[src/rtl/hdmi_packet_pkg.sv]
// Shared HDMI packet-scheduler definitions: packet type codes, grant bit map, FSM states.
// Latency: n/a (types and constants only).
// Backpressure: n/a.
package hdmi_packet_pkg;

  // HDMI packet type codes
  localparam logic [7:0] PT_NULL     = 8'h00;
  localparam logic [7:0] PT_ACR      = 8'h01;
  localparam logic [7:0] PT_AUDIO    = 8'h02;
  localparam logic [7:0] PT_AVI      = 8'h82;
  localparam logic [7:0] PT_AUDIO_IF = 8'h84;
  localparam logic [7:0] PT_SPD      = 8'h83;
  localparam logic [7:0] PT_VSIF     = 8'h81;
  localparam logic [7:0] PT_HDR      = 8'h87;
  localparam logic [7:0] PT_EMP      = 8'h7F;

  // Grant vector layout: ACR, audio sample, then one bit per infoframe slot
  localparam int NUM_IF    = 6;
  localparam int GNT_ACR   = 0;
  localparam int GNT_AUDIO = 1;
  localparam int GNT_IF0   = 2;

  typedef enum logic [0:0] {
    ST_IDLE = 1'b0,
    ST_SEND = 1'b1
  } sched_state_t;

  // Infoframe slot index -> packet type code
  function automatic logic [7:0] infoframe_type(input logic [2:0] idx);
    case (idx)
      3'd0:    infoframe_type = PT_AVI;
      3'd1:    infoframe_type = PT_AUDIO_IF;
      3'd2:    infoframe_type = PT_SPD;
      3'd3:    infoframe_type = PT_VSIF;
      3'd4:    infoframe_type = PT_HDR;
      3'd5:    infoframe_type = PT_EMP;
      default: infoframe_type = PT_NULL;
    endcase
  endfunction

endpackage

[src/rtl/rr_arbiter.sv]
// Round-robin pick among 6 infoframe requests, starting at the slot after i_ptr.
// Latency: 0 (combinational).
// Backpressure: none; o_gnt is all-zero when nothing is requested.
// Ports: i_req  - request per infoframe slot
//        i_ptr  - last granted slot (0..5); search begins at i_ptr+1, wrapping 5->0
//        o_gnt  - one-hot grant
import hdmi_packet_pkg::*;

module rr_arbiter (
  input  logic [NUM_IF-1:0] i_req,
  input  logic [2:0]        i_ptr,
  output logic [NUM_IF-1:0] o_gnt
);

  logic       w_found;
  logic [3:0] w_sum;
  logic [2:0] w_idx;

  always_comb begin
    o_gnt   = '0;
    w_found = 1'b0;
    w_sum   = '0;
    w_idx   = '0;
    // k = NUM_IF revisits i_ptr itself last, so the last winner only wins again if alone
    for (int k = 1; k <= NUM_IF; k++) begin
      w_sum = {1'b0, i_ptr} + 4'(k);
      if (w_sum >= 4'(NUM_IF)) begin
        w_sum = w_sum - 4'(NUM_IF);
      end
      w_idx = w_sum[2:0];
      if (!w_found && i_req[w_idx]) begin
        o_gnt[w_idx] = 1'b1;
        w_found      = 1'b1;
      end
    end
  end

endmodule

[src/rtl/packet_scheduler.sv]
// HDMI data-island packet scheduler: picks ACR > audio > round-robin infoframe > null per slot.
// Latency: 1 cycle from packet_enable to registered packet_type/grant/audio_taken.
// Backpressure: none; packet_enable during an active slot is dropped and flagged in overlap_err.
// Ports: clk_pixel, reset_n (async, active-low)
//        video_field_end, packet_enable, acr_toggle, audio_ready  - scheduling inputs
//        packet_type, grant, audio_taken, slot_active              - per-slot outputs
//        missed, overlap_err                                        - sticky status
import hdmi_packet_pkg::*;

module packet_scheduler #(
  parameter logic [5:0] INFOFRAME_MASK = 6'b000111,
  parameter int         PACKET_CYCLES  = 32
) (
  input  logic       clk_pixel,
  input  logic       reset_n,
  input  logic       video_field_end,
  input  logic       packet_enable,
  input  logic       acr_toggle,
  input  logic       audio_ready,
  output logic       audio_taken,
  output logic [7:0] packet_type,
  output logic [7:0] grant,
  output logic       slot_active,
  output logic [5:0] missed,
  output logic       overlap_err
);

  localparam int CW = (PACKET_CYCLES > 1) ? $clog2(PACKET_CYCLES) : 1;

  sched_state_t      r_state;
  logic [CW-1:0]     r_cnt;
  logic              r_acr_ref;
  logic              r_acr_vld;
  logic              r_acr_pending;
  logic [NUM_IF-1:0] r_sent;
  logic [2:0]        r_rr_ptr;
  logic [7:0]        r_packet_type;
  logic [7:0]        r_grant;
  logic              r_audio_taken;
  logic [NUM_IF-1:0] r_missed;
  logic              r_overlap_err;

  logic              w_arb;
  logic              w_acr_edge;
  logic [NUM_IF-1:0] w_sent_eff;
  logic [NUM_IF-1:0] w_if_req;
  logic [NUM_IF-1:0] w_if_gnt;
  logic [2:0]        w_if_idx;
  logic              w_gnt_acr;
  logic              w_gnt_audio;
  logic              w_gnt_if;
  logic [7:0]        w_type_nxt;
  logic [7:0]        w_grant_nxt;

  // The first sample after reset only seeds the reference level
  assign w_acr_edge = r_acr_vld && (acr_toggle != r_acr_ref);

  assign w_arb = (r_state == ST_IDLE) && packet_enable;

  // A field end in the arbitration cycle already counts as the new field
  assign w_sent_eff = video_field_end ? '0 : r_sent;
  assign w_if_req   = INFOFRAME_MASK & ~w_sent_eff;

  rr_arbiter u_rr (
    .i_req (w_if_req),
    .i_ptr (r_rr_ptr),
    .o_gnt (w_if_gnt)
  );

  assign w_gnt_acr   = w_arb && r_acr_pending;
  assign w_gnt_audio = w_arb && !r_acr_pending && audio_ready;
  assign w_gnt_if    = w_arb && !r_acr_pending && !audio_ready && (|w_if_gnt);

  always_comb begin
    w_if_idx = '0;
    for (int i = 0; i < NUM_IF; i++) begin
      if (w_if_gnt[i]) begin
        w_if_idx = 3'(i);
      end
    end
  end

  always_comb begin
    w_type_nxt  = PT_NULL;
    w_grant_nxt = '0;
    if (w_gnt_acr) begin
      w_type_nxt           = PT_ACR;
      w_grant_nxt[GNT_ACR] = 1'b1;
    end else if (w_gnt_audio) begin
      w_type_nxt             = PT_AUDIO;
      w_grant_nxt[GNT_AUDIO] = 1'b1;
    end else if (w_gnt_if) begin
      w_type_nxt                       = infoframe_type(w_if_idx);
      w_grant_nxt[GNT_IF0 +: NUM_IF]   = w_if_gnt;
    end
  end

  // Slot FSM
  always_ff @(posedge clk_pixel or negedge reset_n) begin
    if (!reset_n) begin
      r_state       <= ST_IDLE;
      r_cnt         <= '0;
      r_overlap_err <= 1'b0;
    end else begin
      case (r_state)
        ST_IDLE: begin
          if (packet_enable) begin
            r_state <= ST_SEND;
            r_cnt   <= CW'(PACKET_CYCLES - 1);
          end
        end
        ST_SEND: begin
          if (packet_enable) begin
            r_overlap_err <= 1'b1;
          end
          if (r_cnt == '0) begin
            r_state <= ST_IDLE;
          end else begin
            r_cnt <= r_cnt - 1'b1;
          end
        end
        default: r_state <= ST_IDLE;
      endcase
    end
  end

  // Arbitration results, held until the next arbitration
  always_ff @(posedge clk_pixel or negedge reset_n) begin
    if (!reset_n) begin
      r_packet_type <= PT_NULL;
      r_grant       <= '0;
      r_audio_taken <= 1'b0;
      r_rr_ptr      <= 3'd5;
    end else begin
      r_audio_taken <= w_gnt_audio;
      if (w_arb) begin
        r_packet_type <= w_type_nxt;
        r_grant       <= w_grant_nxt;
      end
      if (w_gnt_if) begin
        r_rr_ptr <= w_if_idx;
      end
    end
  end

  // ACR request tracking; an edge landing in the grant cycle stays pending
  always_ff @(posedge clk_pixel or negedge reset_n) begin
    if (!reset_n) begin
      r_acr_ref     <= 1'b0;
      r_acr_vld     <= 1'b0;
      r_acr_pending <= 1'b0;
    end else begin
      r_acr_ref <= acr_toggle;
      r_acr_vld <= 1'b1;
      if (w_gnt_acr) begin
        r_acr_pending <= w_acr_edge;
      end else if (w_acr_edge) begin
        r_acr_pending <= 1'b1;
      end
    end
  end

  // Per-field infoframe bookkeeping; missed looks at the flags from before the clear
  always_ff @(posedge clk_pixel or negedge reset_n) begin
    if (!reset_n) begin
      r_sent   <= '0;
      r_missed <= '0;
    end else begin
      r_sent <= w_sent_eff | ({NUM_IF{w_gnt_if}} & w_if_gnt);
      if (video_field_end) begin
        r_missed <= r_missed | (INFOFRAME_MASK & ~r_sent);
      end
    end
  end

  assign packet_type = r_packet_type;
  assign grant       = r_grant;
  assign audio_taken = r_audio_taken;
  assign slot_active = (r_state == ST_SEND);
  assign missed      = r_missed;
  assign overlap_err = r_overlap_err;

endmodule

[config.mk]
export PLATFORM = ihp-sg13g2
export DESIGN_NAME = packet_scheduler
export DESIGN_NICKNAME = d
export VERILOG_FILES = /design/src/rtl/hdmi_packet_pkg.sv /design/src/rtl/rr_arbiter.sv /design/src/rtl/packet_scheduler.sv
export SDC_FILE = /design/constraint.sdc
export NUM_CORES = 1
export LEC_CHECK = 0
export ABC_CLOCK_PERIOD_IN_PS = 1200
export BUFFER_PORTS_ARGS = -buffer_cell sg13g2_buf_2
export CORE_ASPECT_RATIO = 0.6
export CORE_MARGIN = 18
export CORE_UTILIZATION = 31
export CTS_CLUSTER_DIAMETER = 150
export DETAILED_ROUTE_END_ITERATION = 6
export SYNTH_ARGS = -nofsm -noshare
export SYNTH_HDL_FRONTEND = slang
export SYNTH_SLANG_ARGS = --single-unit
[constraint.sdc]
create_clock -name clk_pixel -period 1.2 [get_ports clk_pixel]
set_input_delay 0.06 -clock clk_pixel [delete_from_list [all_inputs] [get_ports clk_pixel]]
set_output_delay 0.06 -clock clk_pixel [all_outputs]
set_load 0.01 [all_outputs]
Word level (Yosys, flattened, before mapping)

Index checks and enable logic that the tools add are counted.

Bits in registers: 42
Bits in latches: 0
Memory bits (writable): 0
ROM bits: 0
Input bits: 6
Logic and storage cells: 157
Memories: 0

$add $sub $neg: 13
$mul: 0
Divide/modulo/power cells: 0
$lt $le $gt $ge: 18
Equality and inequality tests: 8
Shift operators: 0
Multiplexer cells: 64
Bitwise operators: 11
Reduce and logical (&&, ||, !) cells: 31

Operators with widths:

| kind                | number |
|---|---|
| $mux 6              | 9 |
| $pmux 8 s6          | 1 |
| $or 6x6->6          | 6 |
| $ge 4x3->1 const B  | 6 |
| $lt 3x4->1 const B  | 6 |
| $mux 1              | 24 |
| $mux 3              | 8 |
| $mux 8              | 3 |
| $bmux 1 s3          | 6 |
| $demux 1 s3         | 6 |
| $ge 3x1->1 const B  | 6 |
| $logic_and 1x1->1   | 18 |
| $sub 3x3->3 const B | 6 |
| $add 3x3->4 const B | 3 |
| $mux 5              | 2 |
| $pmux 5 s2          | 1 |
| $add 3x2->4 const B | 2 |
| $logic_not 1->1     | 7 |
| $mux 7              | 1 |
| $and 6x6->6         | 1 |
| $eq 3x2->1 const B  | 2 |
| $eq 3x3->1 const B  | 2 |
| $not 3->3           | 2 |
| $or 6x3->6          | 1 |
| other kinds (13)    | 16 |

Longest topological paths before layout

Gate-level depths: netlist of the first run.

Depth after elaboration: 31
Mapped depth: 6
Gate-level depth less buffers: 5

By module

A second synthesis of the first run with hierarchy kept.

Cell total of the unflattened synthesis: 247
Area, all modules: 3878.4 µm²

Modules (own cells, without submodules):

| module           | times used | cells an instance | area an instance (µm²) | seq. area each (µm²) |
|---|---|---|---|---|
| packet_scheduler | 1          | 131               | 2472.6                 | 1567.6 |
| rr_arbiter       | 1          | 116               | 1405.8                 | 0.0 |

Worst setup path before layout of the first run

No wires, ideal clock.

Path type: flip-flop to flip-flop
Start: reg r_state, in the netlist slot_active
End: reg r_rr_ptr[0]
Library setup time: 0.124 ns
Arrival time: 0.913 ns
Required time: 1.076 ns
Path slack: 0.163 ns
Cell stages (with the launch flop): 6
Cells stage by stage: dfrbpq_1 > nor2b_2 > nand3b_1 > nor4_2 > nor2_2 > a21oi_1

Cells in the longest elaborated chain, start to end: 5

RTL lines:

| element                         | RTL line                | text |
|---|---|---|
| start, declared                 | packet_scheduler.sv:30  | `sched_state_t r_state;` |
| start signal, assigned          | packet_scheduler.sv:101 | `r_state <= ST_IDLE;` |
| start signal, assigned          | packet_scheduler.sv:108 | `r_state <= ST_SEND;` |
| start signal, assigned          | packet_scheduler.sv:117 | `r_state <= ST_IDLE;` |
| $not 1->1                       | -                       |  |
| $logic_and 1x1->1               | packet_scheduler.sv:58  | `assign w_arb = (r_state == ST_IDLE) && packet_enable;` |
| $logic_and 1x1->1 (3 in series) | packet_scheduler.sv:72  | `assign w_gnt_if = w_arb && !r_acr_pending && !audio_ready && (\|w_if_gnt);` |
| end signal, assigned            | packet_scheduler.sv:141 | `r_rr_ptr <= w_if_idx;` |
| end, declared                   | packet_scheduler.sv:36  | `logic [2:0] r_rr_ptr;` |

Every way passes these cells.
A chain may end at the register's enable or synchronous reset.

Worst setup path in the final report of the first run

Start: reg r_sent[1]
End: reg r_rr_ptr[2]

Cells in the longest elaborated chain, start to end: 22
Elaborated cells on any way between the ends: 44
Those cells by class: 26 x mux; 6 x bitwise; 12 x reduce/logical

RTL lines:

| element                                            | RTL line                                       | text |
|---|---|---|
| start, declared                                    | packet_scheduler.sv:35                         | `logic [NUM_IF-1:0] r_sent;` |
| start signal, assigned                             | packet_scheduler.sv:169                        | `r_sent <= w_sent_eff \| ({NUM_IF{w_gnt_if}} & w_if_gnt);` |
| $mux 6 (*)                                         | packet_scheduler.sv:61                         | `assign w_sent_eff = video_field_end ? '0 : r_sent;` |
| $not 3->3 (*)                                      | packet_scheduler.sv:62                         | `assign w_if_req = INFOFRAME_MASK & ~w_sent_eff;` |
| $bmux 1 s3                                         | rr_arbiter.sv:31                               | `if (!w_found && i_req[w_idx]) begin` |
| $mux 1 (implied by the code)                       | rr_arbiter.sv:31                               |  |
| $mux 1                                             | rr_arbiter.sv:31                               |  |
| $logic_not 1->1                                    | rr_arbiter.sv:31                               |  |
| $logic_and 1x1->1                                  | rr_arbiter.sv:31                               |  |
| $mux 1                                             | rr_arbiter.sv:31                               |  |
| [6 not listed]                                     | -                                              |  |
| $logic_not 1->1                                    | rr_arbiter.sv:31                               |  |
| $logic_and 1x1->1                                  | rr_arbiter.sv:31                               |  |
| $mux 1                                             | rr_arbiter.sv:31                               |  |
| $logic_not 1->1                                    | rr_arbiter.sv:31                               |  |
| $logic_and 1x1->1                                  | rr_arbiter.sv:31                               |  |
| $mux 6 (*)                                         | rr_arbiter.sv:31                               |  |
| $reduce_or 6->1 / $mux 3 (equally long branches)   | packet_scheduler.sv:72, packet_scheduler.sv:77 |  |
| $logic_and 1x1->1 / $mux 3 (equally long branches) | packet_scheduler.sv:72, packet_scheduler.sv:77 |  |

Every way passes the cells marked *; elsewhere a longest branch is shown, timed or not. The select of a mux whose other input is x is not followed.

==> metrics.csv, run 1 <==
stage,metric,value,unit
place,GPL Wtd Cong,0.473,
die,Starting Density,32.1,%
place,Area after DPL,2490,µm²
hold_path,HP Class,in -> reg,
hold_path,hold depth,2,
final_layout,Layout fillers,447,
synthesis,Compound-Gate Fraction of Synth Area,12.9,%
place,Detail Placement HPWL,3140,µm
global_route,Congestion Overflow GR,0,
die,n_taps,0,
sta,max_slew headroom,89.9,%
cts,Worst-path clk slew,50,ps
cts,CTS Root Cell,buf_4,
setup_path,kind of critical path,reg -> reg,
sta,max-fanout violation count,0,
synthesis,cell accounting for the most synthesized area,dfrbpq_1,
synthesis,top-count cell post-synth,dfrbpq_1,
sta,Hold WS,69.7,ps
synthesis,Yosys reg bits,28,
pwr,leakage,294,nW
global_route,initial antenna violation count,0,
synthesis,synth top area cells,"dfrbpq_1, a21o_1, buf_1",
die,total I/O pin count,31,
sta,RSZ-0062 raised after global routing,no,
drt,Wirelength per Cell,24.9,µm
cts,post-CTS setup buffers,0,
pwr,Sequential Power Share,64.4,%
pwr,P_int,2.06,mW
pwr,peak supply drop,15900,µV
hold_path,hold_sp,packet_enable,
cts,Num CTS Buffers,5,
synthesis,Cells after Synth,126,
cts,TritonCTS clock tree,built,
final_layout,Antenna diodes,0,
synthesis,"Primary FF master, synth",dfrbpq_1,
synthesis,post-synth cell types,26,
final_layout,Final Instance Area,2580,µm²
die,Die X,146,µm
synthesis,Avg Inst Size Synth,18.0,µm²
setup_path,Crit. End Element,flip-flop,
synthesis,synthesized-area fraction occupied by and/or/nand/nor cells,18.1,%
status,status,"finished, final reports clean",
global_route,first-pass GRT wire length,6040,µm
place,port buffer count,20,
die,num rows,17,
synthesis,top cell type's share of synthesized area,60.4,%
final_layout,"non-filler cells, final",157,
final_layout,share of post-route cells with drive strength above 1,19.1,%
sta,final worst slack,100,ps
synthesis,"Seq/Total Area, Yosys",60.4,%
global_route,largest net degree at the start of global routing,9,
synthesis,post-synthesis mux area share,0,%
sta,Worst-Margin Slew,253,ps
setup_path,r2r startpoint,r_sent[1]$_DFF_PN0_,
cts,clock buffer depth,2,
drt,starting DRC count in detailed routing,72,
synthesis,Synth top cells by count,"dfrbpq_1, buf_1, inv_1",
sta,final hold viol count,0,
global_route,Tot GR Track Use,3.72,%
die,Die Span Y,102,µm
setup_path,R2R Path End,r_rr_ptr[2]$_DFFE_PN1P_,
sta,Final Critical Period,1100,ps
drt,Via-to-Cell Ratio,5.81,
sta,FMAX,909,MHz
setup_path,startpoint types,flip-flop,
setup_path,CP Data Arrival Time,1180,ps
pwr,Clk pwr share,12.6,%
global_route,number of global-route vias before repair,921,
setup_path,r2r worst-path depth,5,
setup_path,R2R Setup Slk,100,ps
drt,Routed Antenna Nets,0,
sta,final setup vio count,0,
setup_path,CP max FO,6,
setup_path,crit path launch,r_sent[1]$_DFF_PN0_,
synthesis,xor and xnor area share after synthesis,1.28,%
synthesis,Synth Cell Area,2270,µm²
drt,DRT Pass-1 Iters,5,
synthesis,main combinational cell family by area after synthesis,simple AND/OR/NAND/NOR gates,
drt,DRT Wirelength,3920,µm
drt,DR DRC count,0,
synthesis,Ys Warns,1,
drt,via count,912,
pwr,pwr/cell area,1060,nW/µm²
hold_path,end point of the worst hold path,overlap_err$_DFFE_PN0P_,
pwr,sw power,0.663,mW
final_layout,Post-layout nets,165,
die,core area,7060,µm²
die,full die area,15000,µm²
sta,Setup TNS,0,ps
setup_path,required time of the critical path,1280,ps
flow_run,Max-Cap Viols,0,
sta,fin. max-slew vios,0,
sta,Worst Skew,5.38,ps
pwr,switching portion of total power,24.4,%
sta,period utilisation layout,91.6,%
place,pre-CTS WS,142,ps
cts,CTS H-tree lvls,2,
pwr,combinational share of power,23.0,%
place,DP Cell Count,151,
final_layout,Area Overhead vs Synth,13.5,%
cts,clock latency at the later pin of the worst-skew pair,200,ps
cts,clock sink count,28,
==> area by class of cell <==
class	instances	area, µm²	share of cell area, %
multi-input cells	73	735	28.5
tie cells	11	79.8	3.10
clock buffers	5	72.6	2.82
inverters	10	54.4	2.11
flip-flops and latches	28	1370	53.2
repair buffers	30	263	10.2
==> flip-flops by register name, indices dropped and copies added, names as in the netlist <==
register       count
missed             3
r_cnt              5
packet_type        4
r_rr_ptr           3
slot_active        1
r_acr_ref          1
grant              4
overlap_err        1
audio_taken        1
r_acr_vld          1
r_sent             3
r_acr_pending      1
==> layer usage <==
layer   wire length [µm]  global-route usage (%)  vias up  share of wire (%)
Metal5                 0                       0        -                  0
Metal4                67                       0        0                1.7
Metal3              1920                    6.31       25                 49
Metal2              1930                    8.86      407                 49
Metal1                 -                       -      480                  -
==> worst max-delay path by stage <==
stage                     slack [ps]  cells past startpoint                 endpoint
after floorplan                  160                      5  r_rr_ptr[0]$_DFFE_PN1P_
after global placement           200                      5  r_rr_ptr[2]$_DFFE_PN1P_
after detailed placement         140                      5  r_rr_ptr[2]$_DFFE_PN1P_
after CTS                        120                      5  r_rr_ptr[2]$_DFFE_PN1P_
after global routing              40                      5  r_rr_ptr[2]$_DFFE_PN1P_
final                            100                      5  r_rr_ptr[2]$_DFFE_PN1P_
==> stage by stage <==
stage | power [mW] | utilization, %
2_1_floorplan | 2.16 | -
3_3_place_gp | 2.37 | 35.2
3_5_place_dp | 2.40 | 35.2
4_1_cts | 2.74 | 36.5
5_1_grt | 2.88 | 36.5
6_report | 2.72 | 36.5
==> critical path, stage by stage (launching register included) <==
cell,delay [ps]
dfrbpq_1,260
nand2b_1,120
and2_1,150
a221oi_1,220
or3_2,160
nand3b_1,70
==> cell usage in the layout, fill, tap and decap left out <==
cell	netlist	final
tielo	1	10
a21o_1	9	9
buf_4	0	5
nor3_2	1	1
inv_1	10	10
nand2b_1	9	9
nor2b_2	1	1
nor2_2	1	1
a22oi_1	1	1
tiehi	1	1
nand3_1	2	2
dlygate4sd3_1	0	1
nand3b_1	2	2
buf_1	13	9
xor2_1	2	2
and2_1	2	2
a221oi_1	1	1
a21oi_1	8	8
nor2b_1	3	3
nor3_1	6	6
or2_1	1	1
o21ai_1	9	9
dfrbpq_1	28	28
or4_1	1	1
nor4_2	1	1
nor2_1	3	3
buf_2	0	20
or3_2	1	1
nand2_1	9	9
==> kinds of logic (layout without fill, tap and decap cells) <==
family | after synthesis | count (layout)
flops | 28 | 28
xor+xnor | 2 | 2
buf+inv | 23 | 45
simple gates | 43 | 43
other cells | 2 | 11
compound gates | 28 | 28
==> power groups by stage <==
stage / combinational (mW) / clock [mW] / sequential (mW)
6_report: 0.626 / 0.343 / 1.75
5_1_grt: 0.701 / 0.392 / 1.78
4_1_cts: 0.633 / 0.350 / 1.76
3_5_place_dp: 0.629 / 0 / 1.77
3_3_place_gp: 0.610 / 0 / 1.76
2_1_floorplan: 0.397 / 0 / 1.76
==> repair_timing <==
item | in CTS | in global routing
endpoints found under the hold margin | 1 | 0
gates resized for setup | 0 | 0
hold buffers | 1 | 0
endpoints found under the setup margin | 0 | 0
(Power assumes the default switching activity.)
==> run 2, diff against run 1 <==
--- a/config.mk
+++ b/config.mk
@@ -12,6 +12,7 @@
 export CORE_UTILIZATION = 31
 export CTS_CLUSTER_DIAMETER = 150
 export DETAILED_ROUTE_END_ITERATION = 6
+export PLACE_DENSITY = 0.56
 export SYNTH_ARGS = -nofsm -noshare
 export SYNTH_HDL_FRONTEND = slang
 export SYNTH_SLANG_ARGS = --single-unit
==> run 2 against run 1 <==
Core utilization stayed put. Count of clock-buffer cells in the layout unchanged. Critical path type unchanged. Clock power about the same. Cell count did not move. First-iteration DRC count is 49% lower. Critical endpoint unchanged. Worst hold slack got worse by 5.7 ps. Register-to-register slack improved by 50 ps. Power is essentially flat. Maximum frequency up 4.3%. Die area is the same. Combinational power fell by 1%. Global-route usage about the same.
==> metrics.csv, run 2 (synthesized netlist as in run 1, its figures left out) <==
stage,metric,value,unit
drt,WL Metal2,1920,µm
global_route,initial antenna violation count,0,
cts,CTS Root Cell,buf_4,
sta,FMAX,949,MHz
setup_path,CP max FO,6,
pwr,Sequential Power Share,64.7,%
drt,via count,906,
drt,DRT Pass-1 Iters,4,
sta,Worst-Margin Slew,261,ps
setup_path,startpoint types,flip-flop,
die,Die X,146,µm
sta,final hold viol count,0,
global_route,Tot GR Track Use,3.74,%
hold_path,hold depth,3,
pwr,leakage,291,nW
drt,Via-to-Cell Ratio,5.77,
final_layout,"commonest non-fill, non-tap cell in the layout",dfrbpq_1,
drt,Metal4 WL,30,µm
drt,starting DRC count in detailed routing,37,
final_layout,Area Overhead vs Synth,13.5,%
global_route,first-pass GRT wire length,6290,µm
final_layout,Post-layout nets,165,
pwr,pwr/cell area,1060,nW/µm²
drt,WL Metal3,1900,µm
pwr,sw power,0.663,mW
die,full die area,15000,µm²
cts,clock buffer depth,2,
sta,Worst Skew,1.63,ps
cts,post-CTS sizing,0,
die,Die Span Y,102,µm
die,Starting Density,32.1,%
sta,max-fanout violation count,0,
place,DP Cell Count,151,
final_layout,Layout fillers,452,
sta,fin. max-slew vios,0,
final_layout,Antenna diodes,0,
cts,TritonCTS clock tree,built,
die,num rows,17,
die,n_taps,0,
pwr,peak supply drop,7510,µV
cts,Num CTS Buffers,5,
setup_path,R2R Path End,r_rr_ptr[2]$_DFFE_PN1P_,
sta,final setup vio count,0,
setup_path,CP max-delay cell,dfrbpq_1,
hold_path,HP Class,in -> reg,
setup_path,Crit path largest cell delay,240,ps
cts,hold_buf cts,1,
setup_path,crit-path cells,nand2b_1 -> and2_1 -> a221oi_1 -> or3_2 -> nand3b_1,
pwr,switching portion of total power,24.3,%
final_layout,"non-filler cells, final",157,
setup_path,required time of the critical path,1280,ps
place,GPL Wtd Cong,0.519,
setup_path,r2r worst-path depth,5,
final_layout,most frequent cells in the layout,"dfrbpq_1, buf_2, inv_1, tielo",
setup_path,R2R Setup Slk,150,ps
drt,Routed Antenna Nets,0,
die,core area,7060,µm²
sta,Final Critical Period,1050,ps
hold_path,hold_sp,audio_ready,
setup_path,Crit. End Element,flip-flop,
cts,CTS H-tree lvls,2,
drt,DRT Wirelength,3850,µm
setup_path,CP Data Arrival Time,1130,ps
pwr,P_int,2.06,mW
pwr,total power,2.72,mW
pwr,combinational share of power,22.7,%
sta,period utilisation layout,87.8,%
cts,Worst-path clk slew,50,ps
global_route,number of global-route vias before repair,990,
final_layout,share of post-route cells with drive strength above 1,19.1,%
setup_path,kind of critical path,reg -> reg,
final_layout,most flop-heavy register,r_cnt,
cts,post-CTS setup buffers,0,
global_route,Congestion Overflow GR,0,
hold_path,end point of the worst hold path,audio_taken$_DFF_PN0_,
sta,RSZ-0062 raised after global routing,no,
status,status,"finished, final reports clean",
flow_run,Max-Cap Viols,0,
cts,clock latency at the later pin of the worst-skew pair,200,ps
die,total I/O pin count,31,
sta,Setup TNS,0,ps
drt,Wirelength per Cell,24.5,µm
drt,DR DRC count,0,
global_route,largest net degree at the start of global routing,9,
setup_path,r2r startpoint,r_sent[1]$_DFF_PN0_,
pwr,Clk pwr share,12.6,%
final_layout,Largest register FFs,5,
place,Detail Placement HPWL,3090,µm
sta,max_slew headroom,89.6,%
cts,clock sink count,28,
place,port buffer count,20,
run 2: cell counts in the layout (fill, tap and decap cells not counted):
No cell type changed its count.
run 2: worst max-delay path: cells and delay by family (launching register included):
kind / cells / cell delay (ps)
and+or+nand+nor: 4 / 480
DFF: 1 / 240
AOI/OAI and AO/OA: 1 / 220
run 2: layout make-up:
type / instances / area (µm²) / area share, %
flip-flops and latches: 28 / 1370 / 53.2
inverters: 10 / 54.4 / 2.11
repair buffers: 30 / 263 / 10.2
tie cells: 11 / 79.8 / 3.10
clock buffers: 5 / 72.6 / 2.82
multi-input cells: 73 / 735 / 28.5
run 2: routing by layer:
layer   up-vias  share of wire [%]  global-route usage [%]
Metal5        -                  0                       0
Metal4        0               0.78                       0
Metal3        6                 49                    6.36
Metal2      417                 50                    8.90
Metal1      483                  -                       -
run 2: power groups by stage:
stage | logic (mW) | registers, mW | clock network (mW)
final | 0.618 | 1.76 | 0.345
after detailed placement | 0.618 | 1.78 | 0
after global routing | 0.685 | 1.80 | 0.391
after CTS | 0.621 | 1.76 | 0.355
after floorplan | 0.397 | 1.76 | 0
after global placement | 0.611 | 1.77 | 0
run 2: stage by stage:
step                setup slack [ps]  util (%)  area, µm²  hold WS [ps]
floorplan                        163         -       2340          92.2
global placement                 183      35.2       2490           165
detailed placement               168      35.2       2490           168
CTS                              151      36.5       2580          64.9
global route                    35.5      36.5       2580          62.3
finish                           146      36.5       2580          64.0
run 2: worst max path at each step:
| stage | startpoint | to | slack, ps | cells after the start |
|---|---|---|---|---|
| after global placement | r_sent[1]$_DFF_PN0_ | r_rr_ptr[2]$_DFFE_PN1P_ | 180 | 5 |
| after global routing | r_sent[1]$_DFF_PN0_ | packet_type[7]$_DFFE_PN0P_ | 40 | 5 |
| final | r_sent[1]$_DFF_PN0_ | r_rr_ptr[2]$_DFFE_PN1P_ | 150 | 5 |
| after floorplan | slot_active$_DFF_PN0_ | r_rr_ptr[0]$_DFFE_PN1P_ | 160 | 5 |
| after CTS | r_sent[1]$_DFF_PN0_ | r_rr_ptr[2]$_DFFE_PN1P_ | 150 | 5 |
| after detailed placement | packet_enable | r_rr_ptr[0]$_DFFE_PN1P_ | 170 | 6 |
==> run 3, diff against run 2 <==
--- a/config.mk
+++ b/config.mk
@@ -7,12 +7,15 @@
 export LEC_CHECK = 0
 export ABC_CLOCK_PERIOD_IN_PS = 1200
 export BUFFER_PORTS_ARGS = -buffer_cell sg13g2_buf_2
+export CELL_PAD_IN_SITES_DETAIL_PLACEMENT = 0
+export CELL_PAD_IN_SITES_GLOBAL_PLACEMENT = 1
 export CORE_ASPECT_RATIO = 0.6
 export CORE_MARGIN = 18
 export CORE_UTILIZATION = 31
 export CTS_CLUSTER_DIAMETER = 150
 export DETAILED_ROUTE_END_ITERATION = 6
-export PLACE_DENSITY = 0.56
+export PLACE_DENSITY = 0.66
+export SKIP_LAST_GASP = 1
 export SYNTH_ARGS = -nofsm -noshare
 export SYNTH_HDL_FRONTEND = slang
 export SYNTH_SLANG_ARGS = --single-unit
==> run 3 against run 2 <==
Cell area is the same. First-iteration DRC count is 120% higher. Power is 0.50% lower. Critical endpoint unchanged.
==> metrics.csv, run 3 (synthesized netlist as in run 1, its figures left out) <==
stage,metric,value,unit
status,status,"finished, final reports clean",
setup_path,crit-path cells,nand2b_1 -> and2_1 -> a221oi_1 -> or3_2 -> nand3b_1,
final_layout,Sequential Area,1370,µm²
setup_path,CP Data Arrival Time,1110,ps
final_layout,Layout fillers,450,
setup_path,startpoint types,flip-flop,
global_route,largest net degree at the start of global routing,9,
sta,FMAX,965,MHz
setup_path,R2R Setup Slk,160,ps
final_layout,Multi-input gate area,735,µm²
setup_path,CP max FO,6,
sta,period utilisation layout,86.4,%
setup_path,Crit path largest cell delay,240,ps
cts,Worst-path clk slew,50,ps
die,Die X,146,µm
die,Die Span Y,102,µm
drt,Routed Antenna Nets,0,
hold_path,HP Class,in -> reg,
place,port buffer count,20,
final_layout,most frequent cells in the layout,"dfrbpq_1, buf_2, inv_1, tielo",
drt,starting DRC count in detailed routing,80,
setup_path,sum of buffers and inverters on the critical path,0,
sta,RSZ-0062 raised after global routing,no,
global_route,first-pass GRT wire length,6240,µm
drt,WL Metal2,1850,µm
setup_path,crit-path leading delay family,simple AND/OR/NAND/NOR gates,
sta,final setup vio count,0,
die,n_taps,0,
sta,Worst Skew,3.18,ps
setup_path,kind of critical path,reg -> reg,
drt,DRT Pass-1 Iters,4,
final_layout,Util after Layout,36.5,%
drt,Via-to-Cell Ratio,5.87,
setup_path,Critical Path Stages,5,
cts,post-CTS sizing,0,
setup_path,Crit. End Element,flip-flop,
final_layout,share of post-route cells with drive strength above 1,19.1,%
cts,clock sink count,28,
setup_path,Critical Path End,r_rr_ptr[2]$_DFFE_PN1P_,
die,total I/O pin count,31,
final_layout,most flop-heavy register,r_cnt,
hold_path,hold depth,3,
cts,Num CTS Buffers,5,
pwr,peak supply drop,6820,µV
sta,Worst-Margin Slew,257,ps
setup_path,R2R Path End,r_rr_ptr[2]$_DFFE_PN1P_,
global_route,Tot GR Track Use,3.70,%
cts,TritonCTS clock tree,built,
pwr,total power,2.71,mW
flow_run,Max-Cap Viols,0,
cts,clock buffer depth,2,
cts,CTS H-tree lvls,2,
final_layout,Largest register FFs,5,
sta,max-fanout violation count,0,
final_layout,Area Overhead vs Synth,13.5,%
drt,Wirelength per Cell,24.2,µm
place,Detail Placement HPWL,3090,µm
pwr,leakage,292,nW
sta,Final Critical Period,1040,ps
pwr,pwr/cell area,1050,nW/µm²
setup_path,CP max-delay cell,dfrbpq_1,
die,core area,7060,µm²
global_route,number of global-route vias before repair,979,
sta,Setup TNS,0,ps
final_layout,"commonest non-fill, non-tap cell in the layout",dfrbpq_1,
place,GPL Wtd Cong,0.509,
place,Area after DPL,2490,µm²
cts,CTS Root Cell,buf_4,
drt,Metal4 WL,57,µm
final_layout,Antenna diodes,0,
die,num rows,17,
drt,DRT Wirelength,3800,µm
setup_path,required time of the critical path,1280,ps
final_layout,Post-layout nets,165,
sta,fin. max-slew vios,0,
setup_path,r2r worst-path depth,5,
drt,DR DRC count,0,
sta,final hold viol count,0,
drt,via count,922,
setup_path,r2r startpoint,r_sent[1]$_DFF_PN0_,
global_route,Congestion Overflow GR,0,
cts,clock latency at the later pin of the worst-skew pair,190,ps
die,full die area,15000,µm²
setup_path,crit path launch,r_sent[1]$_DFF_PN0_,
die,Starting Density,32.1,%
global_route,initial antenna violation count,0,
sta,max_slew headroom,89.8,%
cts,post-CTS setup buffers,0,
drt,WL Metal3,1890,µm
final_layout,Final Instance Area,2580,µm²
-- run 3: cell counts in the layout (fill, tap and decap cells not counted) --
No cell type changed its count.
-- run 3: what timing repair did --
item                                    4_1_cts  5_1_grt
hold buffers                                  1        0
endpoints found under the hold margin         1        0
endpoints found under the setup margin        0        0
-- run 3: metal layers --
layer,vias to the layer above,global-route usage [%],share of wire [%]
Metal2,424,8.58,49
Metal3,13,6.45,50
Metal4,0,0,1.5
Metal1,485,-,-
Metal5,-,0,0
-- run 3: how the worst min path moves through the flow --
stage | start | endpoint | slack [ps]
finish | audio_ready | audio_taken$_DFF_PN0_ | 80
global route | packet_enable | overlap_err$_DFFE_PN0P_ | 70
CTS | audio_ready | audio_taken$_DFF_PN0_ | 60
detailed placement | acr_toggle | r_acr_ref$_DFF_PN0_ | 170
global placement | acr_toggle | r_acr_ref$_DFF_PN0_ | 170
floorplan | acr_toggle | r_acr_ref$_DFF_PN0_ | 90
-- run 3: cell type report --
type                       instances  area share, %
sequential                        28           53.2
multi-input combinational         73           28.5
timing repair buffer              30           10.2
tie                               11           3.10
clock buffer                       5           2.82
inverter                          10           2.11
-- run 3: tightest hold or removal path: cells and delay by family --
kind	cells	cell delay [ps]
buf+inv	2	100
simple gates	1	70
-- run 3: stage by stage --
stage          cells  setup WS (ps)  hold WS [ps]
2_1_floorplan    135            163          92.2
3_3_place_gp     151            196           166
3_5_place_dp     151            162           166
4_1_cts          157            168          64.0
5_1_grt          157           64.2          67.2
6_report         157            163          75.5
-- run 3: where the power goes --
part,switching (mW),internal (mW),total (mW)
clock network,0.180,0.154,0.334
registers,0.144,1.62,1.76
logic,0.328,0.290,0.618
total,0.651,2.06,2.71
